==> src/rtl/alu_ctrl_pkg.sv <==
// Shared types and defaults for the ALU request arbiter.
package alu_ctrl_pkg;

    localparam int unsigned TIMEOUT_DEFAULT = 64;
    localparam int unsigned DATA_W          = 32;

    typedef enum logic [1:0] {
        IDLE,
        ISSUE,
        WAIT,
        RESP
    } state_t;

    // {N, Z, V, C}
    typedef logic [3:0] icc_t;

endpackage

==> src/rtl/rr_arb2.sv <==
// Two-way round-robin arbiter: holds the last-grant pointer, grants combinationally.
module rr_arb2 (
    input  logic       clk,
    input  logic       rst,
    input  logic [1:0] req,
    input  logic       update,
    input  logic       upd_idx,
    output logic [1:0] gnt,
    output logic       gnt_idx
);

    logic last;

    // Pointer resets to 1 so port 0 wins the first tie.
    always_ff @(posedge clk) begin
        if (rst) begin
            last <= 1'b1;
        end else if (update) begin
            last <= upd_idx;
        end
    end

    always_comb begin
        gnt_idx = req[1] && (!req[0] || !last);
        gnt     = '0;
        if (|req) begin
            gnt[gnt_idx] = 1'b1;
        end
    end

endmodule

==> src/rtl/alu_arbiter.sv <==
// Arbitrates two requesters onto a shared ALU with handshake, result capture and watchdog abort.
module alu_arbiter
    import alu_ctrl_pkg::*;
#(
    parameter int unsigned TIMEOUT = TIMEOUT_DEFAULT
) (
    input  logic                   clk,
    input  logic                   rst,
    input  logic [1:0]             rq_req,
    input  logic [1:0][1:0]        rq_op,
    input  logic [1:0][5:0]        rq_op3,
    input  logic [1:0][DATA_W-1:0] rq_a,
    input  logic [1:0][DATA_W-1:0] rq_b,
    output logic [1:0]             rq_gnt,
    output logic [1:0]             rq_done,
    output logic [DATA_W-1:0]      rq_val,
    output icc_t                   rq_icc,
    output logic                   rq_trap,
    output logic                   rq_err,
    output logic                   alu_req,
    output logic [1:0]             alu_op,
    output logic [5:0]             alu_op3,
    output logic [DATA_W-1:0]      alu_operand1,
    output logic [DATA_W-1:0]      alu_operand2,
    input  logic                   alu_reqack,
    input  logic                   alu_busy,
    input  logic                   alu_done,
    input  logic                   alu_trap,
    input  logic [DATA_W-1:0]      alu_val,
    input  logic                   alu_N,
    input  logic                   alu_Z,
    input  logic                   alu_V,
    input  logic                   alu_C
);

    localparam int unsigned WD_W = $clog2(TIMEOUT) + 1;
    localparam logic [WD_W-1:0] WD_LAST = WD_W'(TIMEOUT - 1);

    state_t            state;
    logic              cur;
    logic [1:0]        op_q;
    logic [5:0]        op3_q;
    logic [DATA_W-1:0] a_q;
    logic [DATA_W-1:0] b_q;
    logic [WD_W-1:0]   wd;
    logic [1:0]        arb_gnt;
    logic              arb_idx;
    logic              done_now;

    rr_arb2 u_arb (
        .clk     (clk),
        .rst     (rst),
        .req     (rq_req),
        .update  (state == RESP),
        .upd_idx (cur),
        .gnt     (arb_gnt),
        .gnt_idx (arb_idx)
    );

    // Operand latches only reload on a grant, so the ALU inputs stay stable until completion.
    assign alu_op       = op_q;
    assign alu_op3      = op3_q;
    assign alu_operand1 = a_q;
    assign alu_operand2 = b_q;

    // Done in ISSUE only counts when paired with reqack.
    assign done_now = alu_done && ((state == WAIT) || (state == ISSUE && alu_reqack));

    always_ff @(posedge clk) begin
        if (rst) begin
            state   <= IDLE;
            rq_gnt  <= '0;
            rq_done <= '0;
            alu_req <= 1'b0;
            rq_val  <= '0;
            rq_icc  <= '0;
            rq_trap <= 1'b0;
            rq_err  <= 1'b0;
            wd      <= '0;
            cur     <= 1'b0;
            op_q    <= '0;
            op3_q   <= '0;
            a_q     <= '0;
            b_q     <= '0;
        end else begin
            rq_gnt  <= '0;
            rq_done <= '0;
            case (state)
                IDLE: begin
                    if (|rq_req && !alu_busy) begin
                        rq_gnt  <= arb_gnt;
                        cur     <= arb_idx;
                        op_q    <= rq_op[arb_idx];
                        op3_q   <= rq_op3[arb_idx];
                        a_q     <= rq_a[arb_idx];
                        b_q     <= rq_b[arb_idx];
                        wd      <= '0;
                        alu_req <= 1'b1;
                        state   <= ISSUE;
                    end
                end
                ISSUE, WAIT: begin
                    if (done_now) begin
                        alu_req <= 1'b0;
                        rq_val  <= alu_val;
                        rq_icc  <= {alu_N, alu_Z, alu_V, alu_C};
                        rq_trap <= alu_trap;
                        rq_err  <= 1'b0;
                        rq_done <= cur ? 2'b10 : 2'b01;
                        state   <= RESP;
                    end else if (wd == WD_LAST) begin
                        alu_req <= 1'b0;
                        rq_val  <= '0;
                        rq_icc  <= '0;
                        rq_trap <= 1'b0;
                        rq_err  <= 1'b1;
                        rq_done <= cur ? 2'b10 : 2'b01;
                        state   <= RESP;
                    end else begin
                        wd <= wd + 1'b1;
                        if (state == ISSUE && alu_reqack) begin
                            alu_req <= 1'b0;
                            state   <= WAIT;
                        end
                    end
                end
                RESP: begin
                    state <= IDLE;
                end
                default: begin
                    state <= IDLE;
                end
            endcase
        end
    end

endmodule

==> config.mk <==
export PLATFORM = asap7
export DESIGN_NAME = alu_arbiter
export DESIGN_NICKNAME = d
export VERILOG_FILES = /design/src/rtl/alu_ctrl_pkg.sv /design/src/rtl/rr_arb2.sv /design/src/rtl/alu_arbiter.sv
export SDC_FILE = /design/constraint.sdc
export NUM_CORES = 1
export LEC_CHECK = 0
export CAP_MARGIN = 5
export CORE_MARGIN = 1.2
export CORE_UTILIZATION = 69
export CORNER = BC
export CTS_BUF_LIST = BUFx4_ASAP7_75t_R BUFx8_ASAP7_75t_R
export DETAILED_ROUTE_END_ITERATION = 10
export DONT_BUFFER_PORTS = 1
export PLACE_DENSITY = 0.94
export SETUP_SLACK_MARGIN = 40.0
export SYNTH_ARGS = -nofsm -noshare
export SYNTH_HDL_FRONTEND = slang
export SYNTH_HIERARCHICAL = 1
export SYNTH_MINIMUM_KEEP_SIZE = 0
export SYNTH_SLANG_ARGS = --single-unit
==> constraint.sdc <==
# times in ps, capacitances in fF
create_clock -name clk -period 490 [get_ports clk]
set_input_delay 24.5 -clock clk [delete_from_list [all_inputs] [get_ports clk]]
set_output_delay 24.5 -clock clk [all_outputs]
set_load 0.5 [all_outputs]
# Yosys cells after proc, flatten, opt, wreduce, memory -nomap -nowiden
# Cells that the tools add are included.
# word_totals
regBits,126
latch_bits,0
mem_bits_rw,0
rom_bits,0
memories,0
# op_classes
add_sub_neg,1
multipliers,0
n_div,0
order_cmp,2
n_eq_ne,8
shift,0
muxes,35
n_bitwise,4
reduce_logical,22
# ops
operator,count
32-bit 2-to-1 mux,6
7-bit 2-to-1 mux,3
2-bit 2-to-1 mux,9
7-bit case mux with 2 select lines,1
6-bit 2-to-1 mux,2
1-bit 2-to-1 mux,9
4-bit 2-to-1 mux,2
7-bit by 1-bit adder with 7-bit output (second input constant),1
7-bit by 6-bit == test with 1-bit output (second input constant),1
2-bit != test (second input constant),3
2-bit case mux with 3 select lines,1
2-bit AND reduction,3
2-bit OR reduction,3
1-bit logical AND,5
2-bit == test (second input constant),2
4-bit != test (second input constant),1
1-bit NOT,4
4-bit AND reduction,1
2-bit nonzero test,2
4-bit OR reduction,1
1-bit zero test,3
3-bit AND reduction,1
2-bit by 1-bit == test with 1-bit output (second input constant),1
2-bit zero test,1
other kinds (5),6

# Depth between registers and ports, before layout
# Gate-level depths: netlist of run 1.
# depth
depth_word,7
ltp_mapped,7
depth_no_buf,5

# Cells and area by module
# The synthesis of run 1 kept the hierarchy.
# modules_own_cells
module,instances,cells_per_inst,area_each_um2
alu_arbiter,1,699,88.442
rr_arb2,1,8,0.904

# Worst setup path before layout of run 1
# Ideal clock, no wire load.
# synth_path
path_kind,register to register
startpoint,reg wd[0]
endpoint,reg rq_val[23]
arrival_ps,182.5
slack_ps,292.2
stages_incl_launch_ff,8
path_buffers,2
synth_period_minus_slack_ps,197.8
path_cell_list,DFFHQNx1 > BUFx6f > OR5x2 > NOR3x1 > OR3x4 > NAND2x2 > BUFx6f > AO32x2
# synth_via
elab_chain_cells,3
# synth_rtl
element,line,rtl
"start, declared",alu_arbiter.sv:45,logic [WD_W-1:0] wd;
"start signal, assigned",alu_arbiter.sv:120,wd <= wd + 1'b1;
7-bit by 6-bit == test with 1-bit output,alu_arbiter.sv:111,end else if (wd == WD_LAST) begin
2-bit nonzero test (no source line),n/a,
2-bit AND reduction (no source line),n/a,
"end signal, assigned",alu_arbiter.sv:105,rq_val <= alu_val;
"end, declared",alu_arbiter.sv:16,"output logic [DATA_W-1:0] rq_val,"
# No other way between the ends.
# A chain may end at the register's enable or synchronous reset.

# Final worst setup path of run 1
# layout_path
startpoint,reg u_arb.last
endpoint,"reg a_q[14], in the netlist alu_operand1[14]"
# layout_via
elab_chain_cells,5
# layout_rtl
element,line,rtl
"start, declared",rr_arb2.sv:12,logic last;
"start signal, assigned",rr_arb2.sv:19,last <= upd_idx;
1-bit zero test,rr_arb2.sv:24,gnt_idx = req[1] && (!req[0] || !last);
1-bit logical OR,rr_arb2.sv:24,
1-bit logical AND,rr_arb2.sv:24,
via arb_idx,alu_arbiter.sv:47,logic arb_idx;
32-bit 2-to-1 mux (not written as such) (2 in series),alu_arbiter.sv:95,a_q <= rq_a[arb_idx];
"end signal, assigned",alu_arbiter.sv:95,
"end, declared",alu_arbiter.sv:43,logic [DATA_W-1:0] a_q;
# The timed path passes the listed nets, and every way through them passes these cells. The select of a mux whose other input is x is not followed.

==> impl_metrics.csv, run 1 <==
group,metric,value,unit
status,status,"finished with violations",
status,failed_checks,"hold timing",
global_routing,grt_overflow,0,
floorplanning,io_pins,303,
job,max_cap_viol_count,0,
finish,nets,1204,
global_routing,grt_pass1_wl,3.80,mm
worst_setup_path,cp_max_fo,49,
worst_setup_path,start_kind,"flop",
logic_synthesis,postSynthRegisterBits,126,
worst_setup_path,critPathMaxStageDelay,57,ps
logic_synthesis,ys_types,31,
power_and_ir_drop,power.leakage,68.5,nW
cts,cts.path.max_buffers,2,
worst_setup_path,cpMostUsedCell,"BUFx2",
detailed_routing,ant_nets,0,
place,place_inst,735,
detailed_routing,wl_m2,813,µm
logic_synthesis,syn_area_per_cell,0.126,µm²
floorplanning,rows,41,
finish,area_delta_synth_final,31.3,%
worst_setup_path,r2r-end,"alu_operand1[14]",
global_routing,first_global_vias,6969,
cts,clk_latency,58,ps
worst_setup_path,required,540,ps
detailed_routing,wl_per_cell,2.82,µm
hold_path,hp-class,"in2reg",
worst_setup_path,reg2reg_from,"u_arb/last",
logic_synthesis,yosysTopAreaCell,"DFFHQNx1",
sta,slew_viol_final,0,
cts,cts_setup_buffers,0,
floorplanning,initial_utilization,0.715,
sta,worstMarginPinSlew,235,ps
sta,fin_crit_sh,0.641,
floorplanning,dieHeight,13.8,µm
sta,post-route-min-period,314,ps
sta,finalSetupViolCount,0,
worst_setup_path,crit_slowest_cell,"BUFx3",
worst_setup_path,arrival,364,ps
logic_synthesis,yosysWarnings,33,
logic_synthesis,synth_top_area_share,0.411,
sta,fmax,3190,MHz
floorplanning,die_area,190,µm²
worst_setup_path,crit_path_end_kind,"flop",
cts,cts_hold_buffers,156,
cts,cts_root_buf,"BUFx4",
detailed_routing,drtPass1Iterations,4,
cts,cts_sinks,126,
global_routing,grt_max_degree,75,
detailed_routing,via_count,8590,
floorplanning,fp.dieW,13.8,µm
worst_setup_path,regToRegSetupSlack,176,ps
worst_setup_path,crit_type,"reg2reg",
finish,num_antenna_cells,0,
finish,layout-drive-gt1-share,0.478,
cts,cts_tree,"built",
detailed_routing,avgViaCountPerCell,7.74,
worst_setup_path,path_buf_inv,4,
detailed_routing,wl_m4,466,µm
cts,clk_pin_slew,13,ps
worst_setup_path,r2r_cells,8,
power_and_ir_drop,peakVddDrop,8.49,mV
worst_setup_path,crit_chain,"OA21x2 > BUFx3 > NAND2x1 > BUFx2 > OA211x2 > BUFx2 > AOI211x1 > BUFx2",
sta,fin_worst_skew,3.99,ps
detailed_routing,drc_errors,0,
place,io_buffers,0,
hold_path,min_path_cells,3,
logic_synthesis,syn_area,89.3,µm²
logic_synthesis,yosys-top-cells-area,"DFFHQNx1, AOI211x1, OA211x2",
logic_synthesis,synth_nets,895,
sta,fin_setup_tns,0,ps
worst_setup_path,setup.worst_path.start,"u_arb/last",
finish,final_cells,1110,
sta,worst_hold_slack,-16.0,ps
cts,cts_buffers,17,
detailed_routing,wl_m3,1.55,mm
hold_path,min_from,"rq_b[40]",
sta,final-hold-violation-count,44,
sta,grt_setup_unrepaired,"false",
cts,htreeDepth,4,
logic_synthesis,synth_seq_area_share,0.411,
power_and_ir_drop,pwr_density_cell,13100,nW/µm²
detailed_routing,first_iter_violations,311,
worst_setup_path,critical_path.top_delay_family,"buffers and inverters",
hold_path,holdPathEnd,"alu_operand2[8]",
place,dpl.hpwl,1.48,mm
sta,slew_headroom,0.266,
global_routing,track_usage,0.157,
logic_synthesis,netlist_instances,707,
floorplanning,core,125,µm²
place,gp_congestion,0.549,
detailed_routing,wl,3.14,mm
==> cell families after synthesis <==
kind of cell / synth area share
AOI/OAI and AO/OA: 0.322
xor gates and xnor gates: 0.00359
buffers and inverters: 0.150
DFF: 0.411
and+or+nand+nor: 0.113
==> per-stage QoR <==
step	power [W]	hold WS, ps	utilization	area (µm²)	worst slack [ps]
2_1_floorplan	0.000964	27.1	-	89.3	292
3_3_place_gp	0.000972	27.2	0.701	87.6	234
3_5_place_dp	0.000982	27.4	0.701	87.6	233
4_1_cts	0.00140	-18.5	0.829	104	218
5_1_grt	0.00156	-18.3	0.939	117	178
6_report	0.00154	-16.0	0.939	117	176
==> final cells by class <==
class / instances / area (µm²)
timing repair buffer: 348 / 25.6
tap: 82 / 2.39
inverter: 200 / 8.75
sequential: 126 / 36.7
clock buffer: 17 / 2.90
multi-input combinational: 323 / 39.3
clock inverter: 14 / 1.60
fill: 285 / 7.63
==> worst max-delay path by stage <==
stage | endpoint | cells past startpoint | slack, ps
6_report | alu_operand1[14] | 8 | 176
3_3_place_gp | alu_operand2[7] | 3 | 234
4_1_cts | alu_operand1[28] | 4 | 218
5_1_grt | alu_operand1[14] | 8 | 178
2_1_floorplan | rq_val[23] | 7 | 292
3_5_place_dp | alu_operand2[3] | 3 | 233
==> worst reg2reg max path, stage by stage, from the launching register on <==
cell and delay (ps):
DFFHQNx1 47, OA21x2 56, BUFx3 79, NAND2x1 35, BUFx2 18, OA211x2 26, BUFx2 16, AOI211x1 11
BUFx2 19
==> report_power, final <==
| group | switching [W] | total, W | internal, W | leakage, nW |
|---|---|---|---|---|
| Clock | 0.000186 | 0.000360 | 0.000174 | 3.61 |
| Combinational | 0.000278 | 0.000558 | 0.000280 | 44.4 |
| Sequential | 0.0000706 | 0.000618 | 0.000547 | 20.5 |
==> state kept, by name (all words and copies together), names as in the netlist <==
signal	flops
state	2
u_arb/last	1
rq_val	32
alu_op3	6
rq_icc	4
rq_done	2
alu_operand1	32
rq_err	1
rq_trap	1
alu_operand2	32
wd	7
cur	1
rq_gnt	2
alu_req	1
alu_op	2
==> cell usage in the layout, fill, tap and decap left out <==
cell type / Yosys / layout
AND2x2: 5 / 5
AND3x1: 7 / 7
AND4x1: 2 / 2
AO32x1: 39 / 39
AO32x2: 1 / 1
AOI211x1: 72 / 72
AOI21x1: 1 / 1
AOI221x1: 1 / 1
BUFx2: 51 / 343
BUFx3: 1 / 3
BUFx4: 0 / 1
BUFx6f: 5 / 1
BUFx8: 0 / 17
CKINVDCx6p67: 0 / 1
DFFHQNx1: 126 / 126
INVx1: 200 / 200
INVx2: 0 / 1
INVx3: 0 / 1
INVx4: 0 / 5
INVx5: 0 / 1
INVx6: 0 / 5
NAND2x1: 73 / 73
NAND2x2: 1 / 1
NAND3x2: 0 / 1
NOR2x1: 10 / 10
NOR3x1: 1 / 1
OA211x2: 84 / 84
OA21x2: 10 / 10
OA31x2: 1 / 1
OAI22x1: 1 / 1
OR2x2: 3 / 3
OR3x1: 3 / 3
OR3x2: 1 / 1
OR3x4: 2 / 2
OR4x1: 1 / 1
OR5x2: 1 / 1
XNOR2x2: 1 / 1
XOR2x2: 1 / 1
==> Yosys cell counts <==
master and count:
AND4x1 2, XOR2x2 1, AOI221x1 1, NAND3x1 1
OA31x2 1, DFFHQNx1 126, AO32x2 1, BUFx2 51
AOI21x1 1, AOI211x1 72, BUFx3 1, XNOR2x2 1
AND3x1 7, AO32x1 39, NAND2x2 1, OR3x2 1
NOR3x1 1, BUFx4f 1, OA21x2 10, OAI22x1 1
BUFx6f 5, INVx1 200, AND2x2 5, OR3x1 3
OR3x4 2, OR5x2 1, OA211x2 84, OR4x1 1
NAND2x1 73, OR2x2 3, NOR2x1 10
==> layer usage <==
layer / global-route usage / share of wire / vias to the layer above
M7: 0 / 0 / -
M1: - / - / 2964
M5: 0.101 / 0.096 / 4
M4: 0.0746 / 0.15 / 283
M3: 0.309 / 0.50 / 1086
M2: 0.292 / 0.26 / 4253
M6: 0 / 0 / 0
(Power assumes the default switching activity.)
==> run 2: changes to the inputs <==
--- a/config.mk
+++ b/config.mk
@@ -7,12 +7,12 @@
 export LEC_CHECK = 0
 export CAP_MARGIN = 5
 export CORE_MARGIN = 1.2
-export CORE_UTILIZATION = 69
+export CORE_UTILIZATION = 65
 export CORNER = BC
 export CTS_BUF_LIST = BUFx4_ASAP7_75t_R BUFx8_ASAP7_75t_R
 export DETAILED_ROUTE_END_ITERATION = 10
 export DONT_BUFFER_PORTS = 1
-export PLACE_DENSITY = 0.94
+export PLACE_DENSITY = 0.9
 export SETUP_SLACK_MARGIN = 40.0
 export SYNTH_ARGS = -nofsm -noshare
 export SYNTH_HDL_FRONTEND = slang
==> constraint.sdc (replaced) <==
# times in ps, capacitances in fF
create_clock -name clk -period 289 [get_ports clk]
set_input_delay 14.45 -clock clk [delete_from_list [all_inputs] [get_ports clk]]
set_output_delay 14.45 -clock clk [all_outputs]
set_load 0.5 [all_outputs]
==> run 2 against run 1 <==
Effect of this change: the flow still finishes with violations (hold timing); combinational power increased by 64%; wire length decreased by 2.9%; count of clock-buffer cells in the layout increased by 1; critical endpoint is now alu_operand1[5]; cell count increased by 1.2%; via count decreased by 0.59%; total power increased by 67%; sequential share of layout area decreased by 0.41 points; largest power group unchanged.
==> impl_metrics.csv, run 2 (same netlist as run 1, synthesis figures left out) <==
group,metric,value,unit
hold_path,min_path_cells,3,
cts,clk_pin_slew,14,ps
power_and_ir_drop,power.total,0.00257,W
floorplanning,rows,42,
job,max_cap_viol_count,0,
cts,cts_sinks,126,
place,place_area,88.6,µm²
worst_setup_path,start_kind,"flop",
floorplanning,io_pins,303,
finish,final_common_cell,"BUFx2",
global_routing,first_global_vias,6918,
sta,fmax,3950,MHz
hold_path,holdPathEnd,"alu_operand2[26]",
detailed_routing,avgViaCountPerCell,7.60,
worst_setup_path,critPathMaxStageDelay,48,ps
hold_path,min_from,"rq_b[58]",
detailed_routing,first_iter_violations,228,
sta,fin_setup_tns,0,ps
cts,cts_hold_buffers,158,
sta,fin_crit_sh,0.876,
detailed_routing,drtPass1Iterations,4,
place,dpl.hpwl,1.53,mm
worst_setup_path,r2r_cells,8,
place,place_inst,743,
status,failed_checks,"hold timing",
worst_setup_path,crit_path_end_kind,"flop",
floorplanning,initial_utilization,0.675,
global_routing,grt_pass1_wl,3.50,mm
sta,post-route-min-period,253,ps
cts,clk_latency,58,ps
cts,cts_tree,"built",
global_routing,grt_overflow,0,
sta,finalSetupViolCount,0,
global_routing,grt_max_degree,76,
worst_setup_path,r2r-end,"alu_operand1[5]",
cts,cts_root_buf,"BUFx4",
worst_setup_path,crit_slowest_cell,"DFFHQNx1",
power_and_ir_drop,peakVddDrop,8.92,mV
worst_setup_path,crit_chain,"OA21x2 > BUFx6f > NAND2x1 > BUFx2 > OA211x2 > BUFx2 > AOI211x1 > BUFx2",
worst_setup_path,critical_path.top_delay_family,"buffers and inverters",
detailed_routing,via_count,8539,
power_and_ir_drop,power.leakage,68.9,nW
worst_setup_path,regToRegSetupSlack,36,ps
finish,mostFrequentLayoutCells,"BUFx2, INVx1, DFFHQNx1",
floorplanning,fp.dieW,14.1,µm
cts,cts.path.max_buffers,2,
worst_setup_path,crit_type,"reg2reg",
status,status,"finished with violations",
finish,fin_area,119,µm²
sta,final-hold-violation-count,98,
hold_path,hp-class,"in2reg",
cts,htreeDepth,4,
floorplanning,dieHeight,14.1,µm
sta,worstMarginPinSlew,211,ps
detailed_routing,wl,3.04,mm
finish,area_delta_synth_final,33.1,%
floorplanning,die_area,199,µm²
finish,fill_cells,319,
sta,grt_setup_unrepaired,"false",
floorplanning,core,132,µm²
finish,nets,1214,
place,io_buffers,0,
worst_setup_path,arrival,302,ps
cts,cts_buffers,17,
sta,slew_viol_final,0,
power_and_ir_drop,pwr_density_cell,21600,nW/µm²
sta,worst_hold_slack,-25.9,ps
worst_setup_path,required,338,ps
detailed_routing,wl_per_cell,2.71,µm
detailed_routing,ant_nets,0,
worst_setup_path,cpMostUsedCell,"BUFx2",
finish,layout-drive-gt1-share,0.483,
finish,num_antenna_cells,0,
worst_setup_path,reg2reg_from,"u_arb/last",
cts,cts_setup_buffers,0,
global_routing,track_usage,0.140,
finish,final_cells,1123,
worst_setup_path,cp_max_fo,50,
sta,slew_headroom,0.340,
detailed_routing,drc_errors,0,
place,gp_congestion,0.605,
sta,fin_worst_skew,4.43,ps
worst_setup_path,path_buf_inv,4,
==> run 2: cell count changes in the layout (fill, tap and decap cells not counted), sizes merged <==
| cell | delta |
|---|---|
| INV | -1 |
| BUF | +11 |
| CKINVDC | +1 |
==> run 2: cell type report <==
class | count | area [µm²] | share of cell area
Clock inverter | 14 | 1.79 | 0.0151
Multi-Input combinational cell | 323 | 39.3 | 0.331
Clock buffer | 18 | 3.00 | 0.0253
Timing Repair Buffer | 358 | 26.8 | 0.226
Tap cell | 84 | 2.45 | 0.0206
Inverter | 200 | 8.75 | 0.0736
Sequential cell | 126 | 36.7 | 0.309
==> run 2: power by group <==
part	switching, W	internal, W	leakage [nW]	total [W]
logic	0.000467	0.000446	44.7	0.000913
registers	0.000111	0.000928	20.5	0.00104
clock network	0.000315	0.000303	3.65	0.000618
==> run 2: per-layer routing <==
layer  routed length (µm)  share of wire  GRT usage
M4                    428           0.14     0.0572
M2                    759           0.25      0.260
M3                   1540           0.51      0.284
M6                      0              0          0
M7                      1        0.00033          0
M5                    309           0.10     0.0878
==> run 2: how the worst max path moves through the flow <==
| stage | start | to | slack, ps | cells past startpoint |
|---|---|---|---|---|
| final | u_arb/last | alu_operand1[5] | 36 | 8 |
| after CTS | wd[0] | rq_val[23] | 59 | 5 |
| after floorplan | wd[0] | rq_val[23] | 91 | 7 |
| after global placement | wd[0] | rq_val[23] | 63 | 5 |
| after detailed placement | wd[0] | rq_val[23] | 58 | 5 |
| after global routing | u_arb/last | alu_operand1[5] | 37 | 8 |
==> run 2: through the flow <==
stage,setup WS (ps),util
after floorplan,91.2,-
after global placement,63.5,0.670
after detailed placement,57.9,0.670
after CTS,59.3,0.794
after global routing,36.7,0.899
final,35.7,0.899
==> run 2: worst register-to-register path: cells and delay by family (launching register included) <==
kind / cells / stage delay, ps
compound gates: 3 / 73
buf+inv: 4 / 85
flops: 1 / 48
simple gates: 1 / 38
==> run 3: changes to the inputs <==
--- a/config.mk
+++ b/config.mk
@@ -13,9 +13,8 @@
 export DETAILED_ROUTE_END_ITERATION = 10
 export DONT_BUFFER_PORTS = 1
 export PLACE_DENSITY = 0.9
+export RECOVER_POWER = 50
 export SETUP_SLACK_MARGIN = 40.0
 export SYNTH_ARGS = -nofsm -noshare
 export SYNTH_HDL_FRONTEND = slang
-export SYNTH_HIERARCHICAL = 1
-export SYNTH_MINIMUM_KEEP_SIZE = 0
 export SYNTH_SLANG_ARGS = --single-unit
==> run 3 against run 2 <==
Effect of this change: the run now ends clean; critical endpoint is now rq_val[23]; non-clock buffer count is 34 lower; largest power group unchanged; clock skew is 0.53 ps lower; cell count is 2.0% lower; die area is 1.2% higher; utilization is 4.6 points lower; area after synthesis is 1.5% higher; critical path depth is 3 lower; highest routed layer is now M6.
==> impl_metrics.csv, run 3 <==
group,metric,value,unit
detailed_routing,avgViaCountPerCell,8.32,
worst_setup_path,crit_chain,"OR5x1 > OR3x1 > AO31x2 > AO32x1 > BUFx2",
logic_synthesis,synth_nets,918,
sta,slew_headroom,0.557,
logic_synthesis,netlist_instances,730,
cts,cts_setup_buffers,0,
cts,ctsResizeCount,0,
finish,fin_area,116,µm²
place,place_area,89.0,µm²
global_routing,use_m3,0.282,
power_and_ir_drop,pwr_density_cell,17500,nW/µm²
sta,worstMarginPinSlew,142,ps
place,gp_congestion,0.558,
logic_synthesis,syn_area,90.7,µm²
place,dpl.hpwl,1.56,mm
job,max_cap_viol_count,0,
worst_setup_path,cp_max_fo,38,
cts,cts.path.max_buffers,2,
floorplanning,dieHeight,14.2,µm
detailed_routing,ant_nets,0,
detailed_routing,wl,3.23,mm
logic_synthesis,synth_top_area_share,0.405,
place,io_buffers,0,
worst_setup_path,start_kind,"flop",
global_routing,use_m4,0.0795,
logic_synthesis,synth.top_cells.by_count,"OA211x2, INVx1, DFFHQNx1, AO21x1, NAND2x1",
logic_synthesis,postSynthRegisterBits,126,
worst_setup_path,required,345,ps
global_routing,grt_overflow,0,
logic_synthesis,syn_area_per_cell,0.124,µm²
cts,cts_buffers,17,
sta,fin_worst_skew,3.90,ps
status,status,"completed",
floorplanning,fp.dieW,14.2,µm
global_routing,busiest_layer,"M3",
logic_synthesis,async_flop_share,0,
logic_synthesis,ys.flop_type,"DFFHQNx1",
worst_setup_path,crit_type,"reg2reg",
power_and_ir_drop,power.total,0.00203,W
finish,nets,1190,
worst_setup_path,crit_path_end_kind,"flop",
finish,mostFrequentLayoutCells,"BUFx2, OA211x2, INVx1",
power_and_ir_drop,peakVddDrop,7.38,mV
sta,post-route-min-period,249,ps
detailed_routing,drtPass1Iterations,5,
finish,final_common_cell,"BUFx2",
cts,clk_latency,58,ps
sta,fmax,4020,MHz
logic_synthesis,synth_seq_area_share,0.405,
detailed_routing,first_iter_violations,419,
sta,slew_viol_final,0,
sta,fin_crit_sh,0.861,
global_routing,grt_pass1_wl,3.65,mm
logic_synthesis,yosys-top-cells-area,"DFFHQNx1, OA211x2, AO21x1",
sta,fin_setup_tns,0,ps
sta,worst_hold_slack,2.00,ps
finish,area_delta_synth_final,27.9,%
logic_synthesis,synth.most_common_cell,"OA211x2",
cts,cts_tree,"built",
cts,clk_pin_slew,14,ps
finish,layout-drive-gt1-share,0.521,
worst_setup_path,crit_slowest_cell,"DFFHQNx1",
sta,final-hold-violation-count,0,
floorplanning,core,136,µm²
finish,final_cells,1101,
detailed_routing,wl_per_cell,2.93,µm
floorplanning,die_area,202,µm²
floorplanning,rows,43,
power_and_ir_drop,power.leakage,70.7,nW
logic_synthesis,ys_types,33,
detailed_routing,drc_errors,0,
cts,cts_sinks,126,
worst_setup_path,critPathMaxStageDelay,54,ps
global_routing,grt_max_degree,75,
finish,num_antenna_cells,0,
cts,cts_root_buf,"BUFx4",
sta,finalSetupViolCount,0,
global_routing,first_global_vias,7162,
hold_path,hp-class,"in2reg",
sta,grt_setup_unrepaired,"false",
cts,htreeDepth,4,
detailed_routing,via_count,9156,
logic_synthesis,yosysTopAreaCell,"DFFHQNx1",
floorplanning,initial_utilization,0.666,
global_routing,use_m2,0.279,
global_routing,track_usage,0.143,
logic_synthesis,yosysWarnings,1,
worst_setup_path,arrival,305,ps
floorplanning,io_pins,303,
place,place_inst,757,
run 3: cell types whose count changed after synthesis, sizes merged, moves of 4 or more:
cell	before	now
AOI211	72	1
BUF	58	72
OA21	10	3
AO221	0	4
INV	200	131
AO21	0	77
OA211	84	146
run 3: cell type report:
cell class / count / area, µm²
inverters: 131 / 5.74
fillers: 400 / 20.1
repair buffers: 324 / 24.2
clock inverters: 14 / 1.15
well taps: 86 / 2.51
clock buffers: 18 / 3.00
multi-input cells: 402 / 42.6
flip-flops and latches: 126 / 36.7
run 3: path summary, 6_finish.rpt:
kind | from | endpoint | slack, ps | depth (start not counted)
worst max-delay path | wd[0] | rq_val[23] | 40 | 5
worst min-delay path | rq_a[13] | alu_operand1[13] | 2 | 4
worst max register to register | wd[0] | rq_val[23] | 40 | 5
worst min register to register | cur | rq_done[0] | 41 | 1
run 3: metrics by stage:
stage	setup slack, ps	util
6_report	40.1	0.852
3_3_place_gp	57.2	0.654
2_1_floorplan	91.8	-
4_1_cts	52.8	0.770
5_1_grt	40.3	0.852
3_5_place_dp	50.6	0.654
run 3: cell families (layout without fill, tap and decap cells):
| kind of cell | Yosys count | in the layout | synth area share |
|---|---|---|---|
| simple gates | 118 | 119 | 0.117 |
| buf+inv | 203 | 487 | 0.126 |
| compound gates | 281 | 281 | 0.348 |
| flops | 126 | 126 | 0.405 |
| xor+xnor | 2 | 2 | 0.00354 |
run 3: routing by layer:
layer | part of all wire | routed length [µm] | vias up
M7 | 0 | 0 | -
M6 | 0.00062 | 2 | 0
M5 | 0.075 | 241 | 6
M4 | 0.20 | 637 | 271
M3 | 0.47 | 1500 | 1292
M2 | 0.26 | 846 | 4480
M1 | - | - | 3107
run 3: worst max-delay path: cells and delay by family, from the launching register on:
family          cells  cell delay [ps]
compound gates      2               82
buf+inv             1               16
flops               1               54
simple gates        2               83
run 3: repair_timing:
| item | CTS | global route |
|---|---|---|
| endpoints found under the setup margin | 0 | 1 |
| hold endpoints to repair | 122 | 80 |
| hold buffers | 159 | 152 |
run 3: where the power goes:
group	switching, W	internal, W	total (W)	leakage (nW)
Clock	0.000295	0.000294	0.000590	3.42
Combinational	0.000271	0.000290	0.000561	46.8
Sequential	0.0000714	0.000804	0.000875	20.5
